<file path="src/rtl/fractal_sync_pkg.sv">
// Shared types for the fractal sync port arbiter: FSM state encoding and
// the default request/response structs used when no custom types are supplied.
package fractal_sync_pkg;

  // Arbiter FSM states; exported on the arbiter's debug port.
  typedef enum logic [1:0] {
    IDLE  = 2'd0,
    ISSUE = 2'd1,
    WAIT  = 2'd2,
    RESP  = 2'd3
  } fsync_arb_state_e;

  localparam int unsigned FSYNC_DST_W = 8;

  // Default request: a single sync pulse.
  typedef struct packed {
    logic sync;
  } fsync_req_s;

  // Default response: wake/error flags plus a destination tag.
  typedef struct packed {
    logic                   wake;
    logic [FSYNC_DST_W-1:0] dst;
    logic                   error;
  } fsync_rsp_s;

endpackage

</file>
<file path="src/rtl/fractal_sync_rr_arb.sv">
// Combinational round-robin picker: returns the first set bit of req at or
// after ptr, wrapping around N_REQ.
module fractal_sync_rr_arb #(
  parameter int unsigned N_REQ = 4,
  parameter int unsigned IDX_W = (N_REQ > 1) ? $clog2(N_REQ) : 1
) (
  input  logic [N_REQ-1:0] req,
  input  logic [IDX_W-1:0] ptr,
  output logic [IDX_W-1:0] idx,
  output logic             valid
);

  // Scan offsets from farthest to nearest so the nearest hit overwrites.
  always_comb begin
    idx   = '0;
    valid = 1'b0;
    for (int k = N_REQ - 1; k >= 0; k--) begin
      if (req[IDX_W'((int'(ptr) + k) % N_REQ)]) begin
        idx   = IDX_W'((int'(ptr) + k) % N_REQ);
        valid = 1'b1;
      end
    end
  end

endmodule

</file>
<file path="src/rtl/fractal_sync_port_arb.sv">
// Shares one sync port into the neighbor/tree node among N_REQ local
// requesters. Requests are latched as pending bits, served one at a time in
// round-robin order, and each served requester receives exactly one
// wake or error response. Optional timeout turns a missing wake into an error.
module fractal_sync_port_arb
  import fractal_sync_pkg::*;
#(
  parameter type         fsync_req_t = fsync_req_s,
  parameter type         fsync_rsp_t = fsync_rsp_s,
  parameter int unsigned N_REQ       = 4,
  parameter int unsigned TIMEOUT     = 0
) (
  input  logic             clk_i,
  input  logic             rst_ni,
  input  fsync_req_t       req_i [N_REQ],
  output fsync_rsp_t       rsp_o [N_REQ],
  output fsync_req_t       node_req_o,
  input  fsync_rsp_t       node_rsp_i,
  output fsync_arb_state_e state_o
);

  localparam int unsigned IDX_W = (N_REQ > 1) ? $clog2(N_REQ) : 1;
  localparam int unsigned TMR_W = (TIMEOUT == 0) ? 1 : $clog2(TIMEOUT + 1);
  // Timer value of the last WAIT cycle before the timeout fires.
  localparam logic [TMR_W-1:0] TMR_LAST = (TIMEOUT == 0) ? '0 : TMR_W'(TIMEOUT - 1);

  fsync_arb_state_e state_q, state_d;
  logic [N_REQ-1:0] pending_q, pending_d;
  logic [IDX_W-1:0] grant_q, grant_d;
  logic [IDX_W-1:0] ptr_q, ptr_d;
  logic [TMR_W-1:0] timer_q, timer_d;
  logic             err_q, err_d;

  logic [IDX_W-1:0] pick_idx;
  logic             pick_valid;

  // Only wake/error of the node response matter; the rest is deliberately dropped.
  logic unused_node_rsp;
  assign unused_node_rsp = ^node_rsp_i;

  fractal_sync_rr_arb #(
    .N_REQ (N_REQ),
    .IDX_W (IDX_W)
  ) u_rr_arb (
    .req   (pending_q),
    .ptr   (ptr_q),
    .idx   (pick_idx),
    .valid (pick_valid)
  );

  // State and datapath registers; reset drops any in-flight request.
  always_ff @(posedge clk_i or negedge rst_ni) begin
    if (!rst_ni) begin
      state_q   <= IDLE;
      pending_q <= '0;
      grant_q   <= '0;
      ptr_q     <= '0;
      timer_q   <= '0;
      err_q     <= 1'b0;
    end else begin
      state_q   <= state_d;
      pending_q <= pending_d;
      grant_q   <= grant_d;
      ptr_q     <= ptr_d;
      timer_q   <= timer_d;
      err_q     <= err_d;
    end
  end

  // Next-state logic: pending capture, FSM transitions, timer and outputs.
  always_comb begin
    state_d    = state_q;
    pending_d  = pending_q;
    grant_d    = grant_q;
    ptr_d      = ptr_q;
    timer_d    = timer_q;
    err_d      = err_q;
    node_req_o = '0;
    for (int i = 0; i < N_REQ; i++) begin
      rsp_o[i] = '0;
    end

    case (state_q)
      IDLE: begin
        if (pick_valid) begin
          grant_d = pick_idx;
          state_d = ISSUE;
        end
      end
      ISSUE: begin
        node_req_o.sync     = 1'b1;
        pending_d[grant_q]  = 1'b0;
        timer_d             = '0;
        state_d             = WAIT;
      end
      WAIT: begin
        // Priority: error, then wake, then timeout.
        if (node_rsp_i.error) begin
          err_d   = 1'b1;
          state_d = RESP;
        end else if (node_rsp_i.wake) begin
          err_d   = 1'b0;
          state_d = RESP;
        end else if (TIMEOUT != 0) begin
          if (timer_q == TMR_LAST) begin
            err_d   = 1'b1;
            state_d = RESP;
          end else begin
            timer_d = timer_q + 1'b1;
          end
        end
      end
      RESP: begin
        for (int i = 0; i < N_REQ; i++) begin
          if (grant_q == IDX_W'(i)) begin
            rsp_o[i].wake  = !err_q;
            rsp_o[i].error = err_q;
          end
        end
        ptr_d   = (grant_q == IDX_W'(N_REQ - 1)) ? '0 : grant_q + 1'b1;
        state_d = IDLE;
      end
      default: state_d = IDLE;
    endcase

    // A new pulse always lands, even for the requester just issued, so a
    // re-request is never lost.
    for (int i = 0; i < N_REQ; i++) begin
      if (req_i[i].sync) begin
        pending_d[i] = 1'b1;
      end
    end
  end

  assign state_o = state_q;

endmodule

</file>
<file path="config.mk">
export PLATFORM = ihp-sg13g2
export DESIGN_NAME = fractal_sync_port_arb
export DESIGN_NICKNAME = d
export VERILOG_FILES = /design/src/rtl/fractal_sync_pkg.sv /design/src/rtl/fractal_sync_rr_arb.sv /design/src/rtl/fractal_sync_port_arb.sv
export SDC_FILE = /design/constraint.sdc
export NUM_CORES = 1
export LEC_CHECK = 0
export BUFFER_PORTS_ARGS = -buffer_cell sg13g2_buf_2
export CORE_AREA = 24 24 87 90
export CTS_CLUSTER_DIAMETER = 200
export DETAILED_ROUTE_END_ITERATION = 10
export DIE_AREA = 0 0 111 114
export GPL_TIMING_DRIVEN = 1
export PLACE_DENSITY = 0.7
export SYNTH_ARGS = -nofsm -noshare
export SYNTH_HDL_FRONTEND = slang
export SYNTH_HIERARCHICAL = 1
export SYNTH_SLANG_ARGS = --single-unit
</file>
<file path="constraint.sdc">
create_clock -name clk_i -period 0.9 [get_ports clk_i]
set_clock_uncertainty 0.1 [all_clocks]
set_input_delay 0.09 -clock clk_i [delete_from_list [all_inputs] [get_ports clk_i]]
set_output_delay 0.09 -clock clk_i [all_outputs]
set_load 0.005 [all_outputs]
</file>
==> results.txt, run 1 <==
status = complete, but fails checks
failing checks = negative setup slack
Total GRT Usage = 3.84%
Fmax = 1110 MHz
Worst Tran Pin Value = 129 ps
ant diodes = 0
final max-slew violation count = 0
routed vias = 669
Ports = 59
DRT iter0 DRCs = 92
crit path capture type = output pin
Place WS = 16.7 ps
GP Congestion = 0.579
drc violations = 0
overall power = 2160 uW
RSZ-0062 raised after global routing = yes
synthesized area per cell = 13.5 um^2
PwrDens = 1210 nW/um^2
CORE AREA = 3800 um^2
P_leak = 0.136 uW
worst hold path class = in -> reg
maximum vdd drop = 4.85 mV
Worst Hold Launch = node_rsp_i[0]
XOR/XNOR Fraction of Synth Area = 1.07%
FF+latch count, synth = 11
TritonRoute pass-1 iters = 4
Post-Syn Area = 1360 um^2
Yosys cell types = 23
commonest non-fill, non-tap cells in the layout = tielo, buf_2, buf_1
die width = 111 um
setup violators final = 3
share of layout cells above drive strength 1 = 32.9%
DP Area = 1530 um^2
uppermost routed layer = Metal4
area leader, netlist = dfrbpq_1
Clock Sinks = 11
largest net degree at the start of global routing = 9
max-fanout violation count = 0
Syn Inst Count = 101
DIE AREA = 12700 um^2
simple-gate share of the synthesized area = 24.0%
DP HPWL = 2750 um
TNS Setup = -9.29 ps
via density per instance = 4.68
Top FF cell, synth = dfrbpq_1
DR WL Metal3 = 1790 um
# Taps = 0
Longest Clk Path Bufs = 2
period utilisation layout = 100%
count of max-cap constraint violations = 0
critical path peak fanout = 4
post-route antenna net violation count = 0
vias in the first global route = 715
Worst slew margin = 94.9%
Worst Path Buf+Inv = 1
Largest delay share family, worst path = flip-flops
CTS Root Buffer Type = buf_2
Port Buffers = 18
H-Tree Depth = 1
FF-to-FF Start = pending_q[2]
final instance area = 1780 um^2
initial antenna violation count = 0
Hold Path End = err_q
Core Util, Final = 46.9%
CTS tree = built
area share of the largest cell type after synthesis = 39.5%
Metal2 Routed Length = 1630 um
Worst R2R Path Depth = 4
Die Y-Extent = 114 um
compound-cell area share of the yosys netlist = 10.9%
crit-path max cell delay = 220 ps
terminus of the critical flop-to-flop path = grant_q[1]
worst setup margin = -4.35 ps
hold path cells = 3
multiplexer area fraction after synthesis = 2.66%
Worst path slowest cell = dfrbpq_2
largest cells by area after synthesis = dfrbpq_1, buf_1, o21ai_1, nand2b_1, buf_8
largest family of logic cells by synthesized area = simple AND/OR/NAND/NOR gates
area grow syn2layout = 30.8%
CP Data Required Time = 710 ps
Final min period = 904 ps
initial core utilization = 35.8%
CTS buffer count = 3
CP Cell Sequence = nand2_2 -> nor3_2 -> buf_2
YS warnings = 4
crit path kind = reg -> out
GRT overflow = 0
nets = 160
crit path launch type = flip-flop
WL/cell = 24.4 um
Routed Metal4 length = 71 um
Worst EP arrival = 710 ps
Fin. Hold Viols = 0
Worst-Skew Late Latency = 160 ps
sequential share of the synthesized area = 39.5%
clock-pin slew on the worst setup and hold paths = 60 ps
first-pass GRT wire length = 5090 um
register-to-register setup slack = 20 ps
drt total wl = 3480 um
most common cell after layout, fill and taps aside = tielo
row cnt = 16
[area by class of cell]
type                       instances  area (um^2)
timing repair buffer              41          374
fill                             229         2020
tie                               32          232
multi-input combinational         53          577
sequential                        11          555
clock inverter                     1         5.44
inverter                           2         10.9
clock buffer                       3         27.2
[how the worst max path moves through the flow]
stage / start / cells after the start / slack, ps / endpoint
5_1_grt: grant_q[1] / 3 / -70 / rsp_o[39]
2_1_floorplan: pending_q[3] / 4 / 50 / grant_q[0]
6_report: state_o[1] / 3 / -4 / rsp_o[9]
3_5_place_dp: state_o[1] / 4 / 20 / err_q
4_1_cts: grant_q[1] / 3 / -20 / rsp_o[29]
3_3_place_gp: pending_q[3] / 4 / 40 / grant_q[1]
[registers in the layout, summed over array words and instances, names as in the netlist]
register and count:
pending_q 4, grant_q 2, err_q 1, state_o 2, ptr_q 2
[power by group]
group          total [uW]  switching [uW]  internal [uW]
Clock                 172             102           70.0
Combinational         916             444            472
Sequential           1070             140            933
[kinds of logic (layout without fill, tap and decap cells)]
| logic type | after synthesis | count (layout) |
|---|---|---|
| flops | 11 | 11 |
| mux | 2 | 2 |
| simple gates | 35 | 35 |
| xor+xnor | 1 | 1 |
| buf+inv | 36 | 47 |
| compound gates | 15 | 15 |
| other cells | 1 | 32 |
[worst min-delay path, cell delays in order]
cell and delay, ps:
buf_2 60, a22oi_1 70, inv_1 30
[stage by stage]
| step | std cells | hold slack, ps |
|---|---|---|
| final | 143 | 25.5 |
| after detailed placement | 124 | 152 |
| after CTS | 137 | 19.9 |
| after global placement | 124 | 152 |
| after global routing | 143 | 25.6 |
| after floorplan | 132 | 86.8 |
[cells in the mapped netlist, types with 2 or more instances]
| library cell | n |
|---|---|
| nand2_1 | 5 |
| dfrbpq_1 | 11 |
| nor3_1 | 4 |
| mux2_1 | 2 |
| nand3b_1 | 3 |
| nor2b_1 | 3 |
| a21oi_1 | 2 |
| inv_1 | 2 |
| a221oi_1 | 2 |
| nand2b_1 | 9 |
| nor2_1 | 5 |
| buf_8 | 2 |
| o21ai_1 | 10 |
| buf_1 | 32 |
[routing by layer]
metal   global-route usage, %  vias to the layer above
Metal4                      0                        0
Metal5                      0                        -
Metal2                   8.56                      295
Metal1                      -                      362
Metal3                   6.96                       12
[repair_timing]
action                                  4_1_cts  5_1_grt
endpoints found under the setup margin       10       15
hold buffers                                  4        0
resized for setup                            10       12
pin swaps                                     3        6
hold endpoints to repair                      4        0
setup buffers                                 5        7
(Power assumes the default switching activity.)
==> run 2, diff against run 1 <==
--- a/config.mk
+++ b/config.mk
@@ -10,7 +10,7 @@
 export CTS_CLUSTER_DIAMETER = 200
 export DETAILED_ROUTE_END_ITERATION = 10
 export DIE_AREA = 0 0 111 114
-export GPL_TIMING_DRIVEN = 1
+export GPL_TIMING_DRIVEN = 0
 export PLACE_DENSITY = 0.7
 export SYNTH_ARGS = -nofsm -noshare
 export SYNTH_HDL_FRONTEND = slang
==> results.txt, run 2 (synthesized netlist as in run 1, its figures left out) <==
status = complete, but fails checks (unchanged)
failing checks = negative setup slack (unchanged)
Fmax = 1050 MHz (was 1110 MHz)
worst hold path class = in -> async (was in -> reg)
critical path launch point = grant_q[0] (was state_o[1])
Metal2 Routed Length = 1800 um (was 1630 um)
CTS tree = built (unchanged)
H-Tree Depth = 1 (unchanged)
Fin. Hold Viols = 0 (unchanged)
CTS Root Buffer Type = buf_2 (unchanged)
Worst Tran Pin Value = 242 ps (was 129 ps)
Worst-Skew Late Latency = 170 ps (was 160 ps)
die width = 111 um (unchanged)
share of layout cells above drive strength 1 = 27.3% (was 32.9%)
max FFs per register = 4 (unchanged)
Core Util, Final = 54.6% (was 46.9%)
Routed Metal4 length = 46 um (was 71 um)
CORE AREA = 3800 um^2 (unchanged)
P_leak = 0.119 uW (was 0.136 uW)
WL/cell = 20.9 um (was 24.4 um)
Gate power share = 45.8% (was 42.4%)
initial core utilization = 35.8% (unchanged)
vias in the first global route = 783 (was 715)
period utilisation layout = 106% (was 100%)
largest net degree at the start of global routing = 9 (unchanged)
Worst slew margin = 90.3% (was 94.9%)
Top reg by flops = pending_q (unchanged)
Worst EP arrival = 760 ps (was 710 ps)
Switch Pwr = 728 uW (was 686 uW)
worst setup margin = -49.6 ps (was -4.35 ps)
Total GRT Usage = 3.98% (was 3.84%)
GP Congestion = 0.582 (was 0.579)
Port Buffers = 18 (unchanged)
DRT iter0 DRCs = 73 (was 92)
maximum vdd drop = 7.50 mV (was 4.85 mV)
RSZ-0062 raised after global routing = yes (unchanged)
crit path launch type = flip-flop (unchanged)
count of max-cap constraint violations = 0 (unchanged)
fillers = 223 (was 229)
DP HPWL = 2920 um (was 2750 um)
post-route antenna net violation count = 0 (unchanged)
routed vias = 756 (was 669)
final max-slew violation count = 0 (unchanged)
CTS buffer count = 3 (unchanged)
sequential share of power = 46.8% (was 49.7%)
row cnt = 16 (unchanged)
area grow syn2layout = 52.5% (was 30.8%)
commonest non-fill, non-tap cells in the layout = buf_1, tielo, buf_2 (was tielo, buf_2, buf_1)
# Taps = 0 (unchanged)
most common cell after layout, fill and taps aside = buf_1 (was tielo)
setup violators final = 10 (was 3)
register-to-register setup slack = -20 ps (was 20 ps)
Reg area = 552 um^2 (was 555 um^2)
critical path peak fanout = 6 (was 4)
TNS Setup = -271 ps (was -9.29 ps)
nets = 193 (was 160)
FF-to-FF Start = state_o[1] (was pending_q[2])
first-pass GRT wire length = 5340 um (was 5090 um)
Die Y-Extent = 114 um (unchanged)
Place WS = -102 ps (was 16.7 ps)
initial antenna violation count = 0 (unchanged)
Switching Fraction = 30.9% (was 31.8%)
Final min period = 950 ps (was 904 ps)
DR WL Metal3 = 1830 um (was 1790 um)
overall power = 2360 uW (was 2160 uW)
area of the multi-input gates = 577 um^2 (unchanged)
Longest Clk Path Bufs = 2 (unchanged)
Worst R2R Path Depth = 5 (was 4)
DIE AREA = 12700 um^2 (unchanged)
Clk pwr share = 7.4% (was 8.0%)
TritonRoute pass-1 iters = 4 (unchanged)
via density per instance = 4.30 (was 4.68)
clock-pin slew on the worst setup and hold paths = 60 ps (about the same)
crit path capture type = output pin (unchanged)
drt total wl = 3680 um (was 3480 um)
GRT overflow = 0 (unchanged)
terminus of the critical flop-to-flop path = grant_q[1] (unchanged)
ant diodes = 0 (unchanged)
drc violations = 0 (unchanged)
crit path kind = reg -> out (unchanged)
P_int = 1630 uW (was 1470 uW)
max-fanout violation count = 0 (unchanged)
Clock Sinks = 11 (unchanged)
PwrDens = 1140 nW/um^2 (was 1210 nW/um^2)
Ports = 59 (unchanged)
CP Data Required Time = 710 ps (about the same)
==> run 2: area by class of cell <==
cell class / instances / share of cell area [%]
clock buffer: 3 / 1.31
timing repair buffer: 42 / 21.2
inverter: 2 / 0.524
multi-input combinational: 53 / 27.8
sequential: 11 / 26.6
clock inverter: 1 / 0.262
buffer: 32 / 11.2
tie: 32 / 11.2
==> run 2: power groups by stage <==
stage	Combinational, uW	Clock (uW)	Sequential [uW]
after floorplan	591	0	1030
after global placement	752	0	1060
after detailed placement	787	0	1070
after CTS	1010	174	1090
after global routing	1190	194	1130
final	1080	174	1110
==> run 2: worst max path at each step <==
stage / slack (ps) / endpoint / depth (start not counted)
after CTS: -70 / rsp_o[39] / 5
after floorplan: 50 / grant_q[0] / 4
after global routing: -110 / rsp_o[30] / 4
final: -50 / rsp_o[39] / 4
after global placement: 20 / grant_q[1] / 4
after detailed placement: -100 / rsp_o[9] / 5
==> run 2: critical path: stages (launching register included) <==
cell and delay, ps:
dfrbpq_2 230, nand2b_2 130, buf_1 80, nor3_2 60, buf_2 90
==> run 2: layer usage <==
metal	track usage, %	up-vias	share of wire, %
Metal5	0	-	0
Metal4	0	0	1.2
Metal3	7.16	10	50
Metal2	8.95	317	49
Metal1	-	429	-
==> run 2: repair_timing <==
action / CTS / global route
pin swaps: 5 / 6
resized for setup: 20 / 11
hold buffers: 4 / 0
hold endpoints to repair: 4 / 0
endpoints found under the setup margin: 18 / 17
setup buffers: 13 / 5
==> run 2: stage by stage <==
step,instance area (um^2),cells,hold slack [ps]
4_1_cts,2030,172,18.7
6_report,2080,176,15.3
2_1_floorplan,1590,132,86.8
3_5_place_dp,1770,153,151
3_3_place_gp,1750,150,151
5_1_grt,2080,176,11.5
==> run 3, diff against run 2 <==
--- a/config.mk
+++ b/config.mk
@@ -6,12 +6,14 @@
 export NUM_CORES = 1
 export LEC_CHECK = 0
 export BUFFER_PORTS_ARGS = -buffer_cell sg13g2_buf_2
-export CORE_AREA = 24 24 87 90
+export CELL_PAD_IN_SITES_DETAIL_PLACEMENT = 1
+export CELL_PAD_IN_SITES_GLOBAL_PLACEMENT = 2
+export CORE_MARGIN = 24
+export CORE_UTILIZATION = 21
 export CTS_CLUSTER_DIAMETER = 200
 export DETAILED_ROUTE_END_ITERATION = 10
-export DIE_AREA = 0 0 111 114
 export GPL_TIMING_DRIVEN = 0
-export PLACE_DENSITY = 0.7
+export PLACE_DENSITY_LB_ADDON = 0.1
 export SYNTH_ARGS = -nofsm -noshare
 export SYNTH_HDL_FRONTEND = slang
 export SYNTH_HIERARCHICAL = 1
==> results.txt, run 3 (synthesized netlist as in run 1, its figures left out) <==
max FFs per register = 4 (unchanged)
Post-Layout Cell Count = 179 (was 176)
worst hold path class = in -> async (unchanged)
post-route antenna net violation count = 0 (unchanged)
WL/cell = 23.0 um (was 20.9 um)
Longest Clk Path Bufs = 2 (unchanged)
Worst Tran Pin Value = 236 ps (was 242 ps)
Port Buffers = 18 (unchanged)
CTS tree = built (unchanged)
GP Congestion = 0.525 (was 0.582)
P_leak = 0.238 uW (was 0.119 uW)
Reg area = 555 um^2 (was 552 um^2)
crit path kind = reg -> out (unchanged)
count of max-cap constraint violations = 0 (unchanged)
largest net degree at the start of global routing = 9 (unchanged)
CTS buffer count = 3 (unchanged)
vias in the first global route = 859 (was 783)
max-fanout violation count = 0 (unchanged)
Worst path slowest cell = dfrbpq_2 (unchanged)
CP Cell Sequence = buf_8 -> nand3b_1 -> buf_1 -> nor2_2 -> buf_2 (was nand2b_2 -> buf_1 -> nor3_2 -> buf_2)
failing checks = negative setup slack (unchanged)
CP Data Required Time = 710 ps (about the same)
P_int = 1690 uW (was 1630 uW)
Clock Sinks = 11 (unchanged)
routed vias = 747 (was 756)
DIE AREA = 16500 um^2 (was 12700 um^2)
Final min period = 979 ps (was 950 ps)
final max-slew violation count = 0 (unchanged)
Fmax = 1020 MHz (was 1050 MHz)
critical path peak fanout = 6 (unchanged)
H-Tree Depth = 1 (unchanged)
maximum vdd drop = 5.83 mV (was 7.50 mV)
Post-Place Cells = 153 (unchanged)
crit-path max cell delay = 200 ps (was 230 ps)
crit path capture type = output pin (unchanged)
initial antenna violation count = 0 (unchanged)
Ports = 59 (unchanged)
Total GRT Usage = 3.52% (was 3.98%)
Die Y-Extent = 129 um (was 114 um)
drc violations = 0 (unchanged)
first-pass GRT wire length = 6160 um (was 5340 um)
Top reg by flops = pending_q (unchanged)
share of layout cells above drive strength 1 = 27.9% (was 27.3%)
Place WS = -151 ps (was -102 ps)
GRT overflow = 0 (unchanged)
Gate power share = 45.2% (was 45.8%)
area of the multi-input gates = 584 um^2 (was 577 um^2)
Worst EP arrival = 790 ps (was 760 ps)
clock-pin slew on the worst setup and hold paths = 50 ps (was 60 ps)
RSZ-0062 raised after global routing = yes (unchanged)
CTS Root Buffer Type = buf_4 (was buf_2)
area grow syn2layout = 55.0% (was 52.5%)
sequential share of power = 44.9% (was 46.8%)
period utilisation layout = 109% (was 106%)
fillers = 476 (was 223)
drt total wl = 4120 um (was 3680 um)
status = complete, but fails checks (unchanged)
worst setup margin = -79.5 ps (was -49.6 ps)
commonest non-fill, non-tap cells in the layout = buf_1, tielo, buf_2 (unchanged)
via density per instance = 4.17 (was 4.30)
most common cell after layout, fill and taps aside = buf_1 (unchanged)
TritonRoute pass-1 iters = 3 (was 4)
Worst-Skew Late Latency = 170 ps (about the same)
setup violators final = 11 (was 10)
Worst slew margin = 90.6% (was 90.3%)
DRT iter0 DRCs = 19 (was 73)
nets = 196 (was 193)
Switch Pwr = 759 uW (was 728 uW)
Switching Fraction = 31.0% (was 30.9%)
die width = 129 um (was 111 um)
ant diodes = 0 (unchanged)
# Taps = 0 (unchanged)
DP HPWL = 3340 um (was 2920 um)
Fin. Hold Viols = 0 (unchanged)
CORE AREA = 6060 um^2 (was 3800 um^2)
initial core utilization = 22.5% (was 35.8%)
crit path launch type = flip-flop (unchanged)
PwrDens = 1160 nW/um^2 (was 1140 nW/um^2)
Clk pwr share = 9.9% (was 7.4%)
row cnt = 20 (was 16)
run 3: changes by cell type in the layout (fill, tap and decap cells not counted):
cell / before / now
buf_16: 1 / 0
dfrbpq_1: 4 / 2
nor2_2: 2 / 3
buf_1: 46 / 50
nand2_2: 3 / 2
nor3_1: 1 / 0
nor2_1: 4 / 3
buf_2: 24 / 20
nor3_2: 3 / 4
buf_4: 1 / 3
nand2_1: 2 / 3
buf_8: 1 / 3
dfrbpq_2: 7 / 9
run 3: routing by layer:
| layer | global-route usage, % | routed length, um | part of all wire (%) |
|---|---|---|---|
| Metal5 | 0 | 0 | 0 |
| Metal4 | 0 | 0 | 0 |
| Metal3 | 5.88 | 1890 | 46 |
| Metal2 | 8.51 | 2220 | 54 |
run 3: stage by stage:
step / setup TNS (ps) / power, uW / util [%] / cell area (um^2) / hold WS, ps
after floorplan: 0 / 1620 / - / 1590 / 86.8
after CTS: -576 / 2320 / 33.4 / 2020 / 17.2
after detailed placement: -1640 / 1890 / 29.3 / 1770 / 155
after global placement: -1.84 / 1850 / 28.9 / 1750 / 150
final: -324 / 2450 / 34.9 / 2110 / 19.3
after global routing: -953 / 2630 / 34.9 / 2110 / 25.5
run 3: path summary, 6_finish.rpt:
path                               startpoint            to  slack, ps  cells after the start
min in group clk_i              node_rsp_i[0]         err_q         20                      3
worst min-delay path                   rst_ni      ptr_q[1]         20                      1
worst min register to register   pending_q[1]  pending_q[1]        230                      2
max in group asynchronous              rst_ni      ptr_q[0]        380                      2
worst max-delay path               state_o[0]     rsp_o[30]        -80                      5
worst max register to register     state_o[1]    grant_q[1]        -10                      5
run 3: worst max-delay path: cells and delay by family, from the launching register on:
family	cells	cell delay (ps)
buffers and inverters	3	260
AND/OR/NAND/NOR	2	150
flip-flops	1	200
run 3: timing repair:
action	in CTS	in global routing
hold buffers	4	0
pin swaps	5	9
setup buffers	14	9
cloned	0	0
resized for setup	21	10
setup endpoints to repair	19	15
hold endpoints to repair	4	0
run 3: area by class of cell:
class	instances	area share, %
Tie cell	32	11.0
Clock inverter	1	0.258
Sequential cell	11	26.3
Timing Repair Buffer	45	21.2
Multi-Input combinational cell	53	27.7
Clock buffer	3	2.06
Inverter	2	0.515
Buffer	32	11.0
run 3: power groups by stage:
| stage | Sequential, uW | Combinational (uW) | Clock [uW] |
|---|---|---|---|
| finish | 1100 | 1100 | 242 |
| global placement | 1070 | 785 | 0 |
| detailed placement | 1080 | 816 | 0 |
| floorplan | 1030 | 591 | 0 |
| CTS | 1100 | 976 | 246 |
| global route | 1130 | 1240 | 263 |
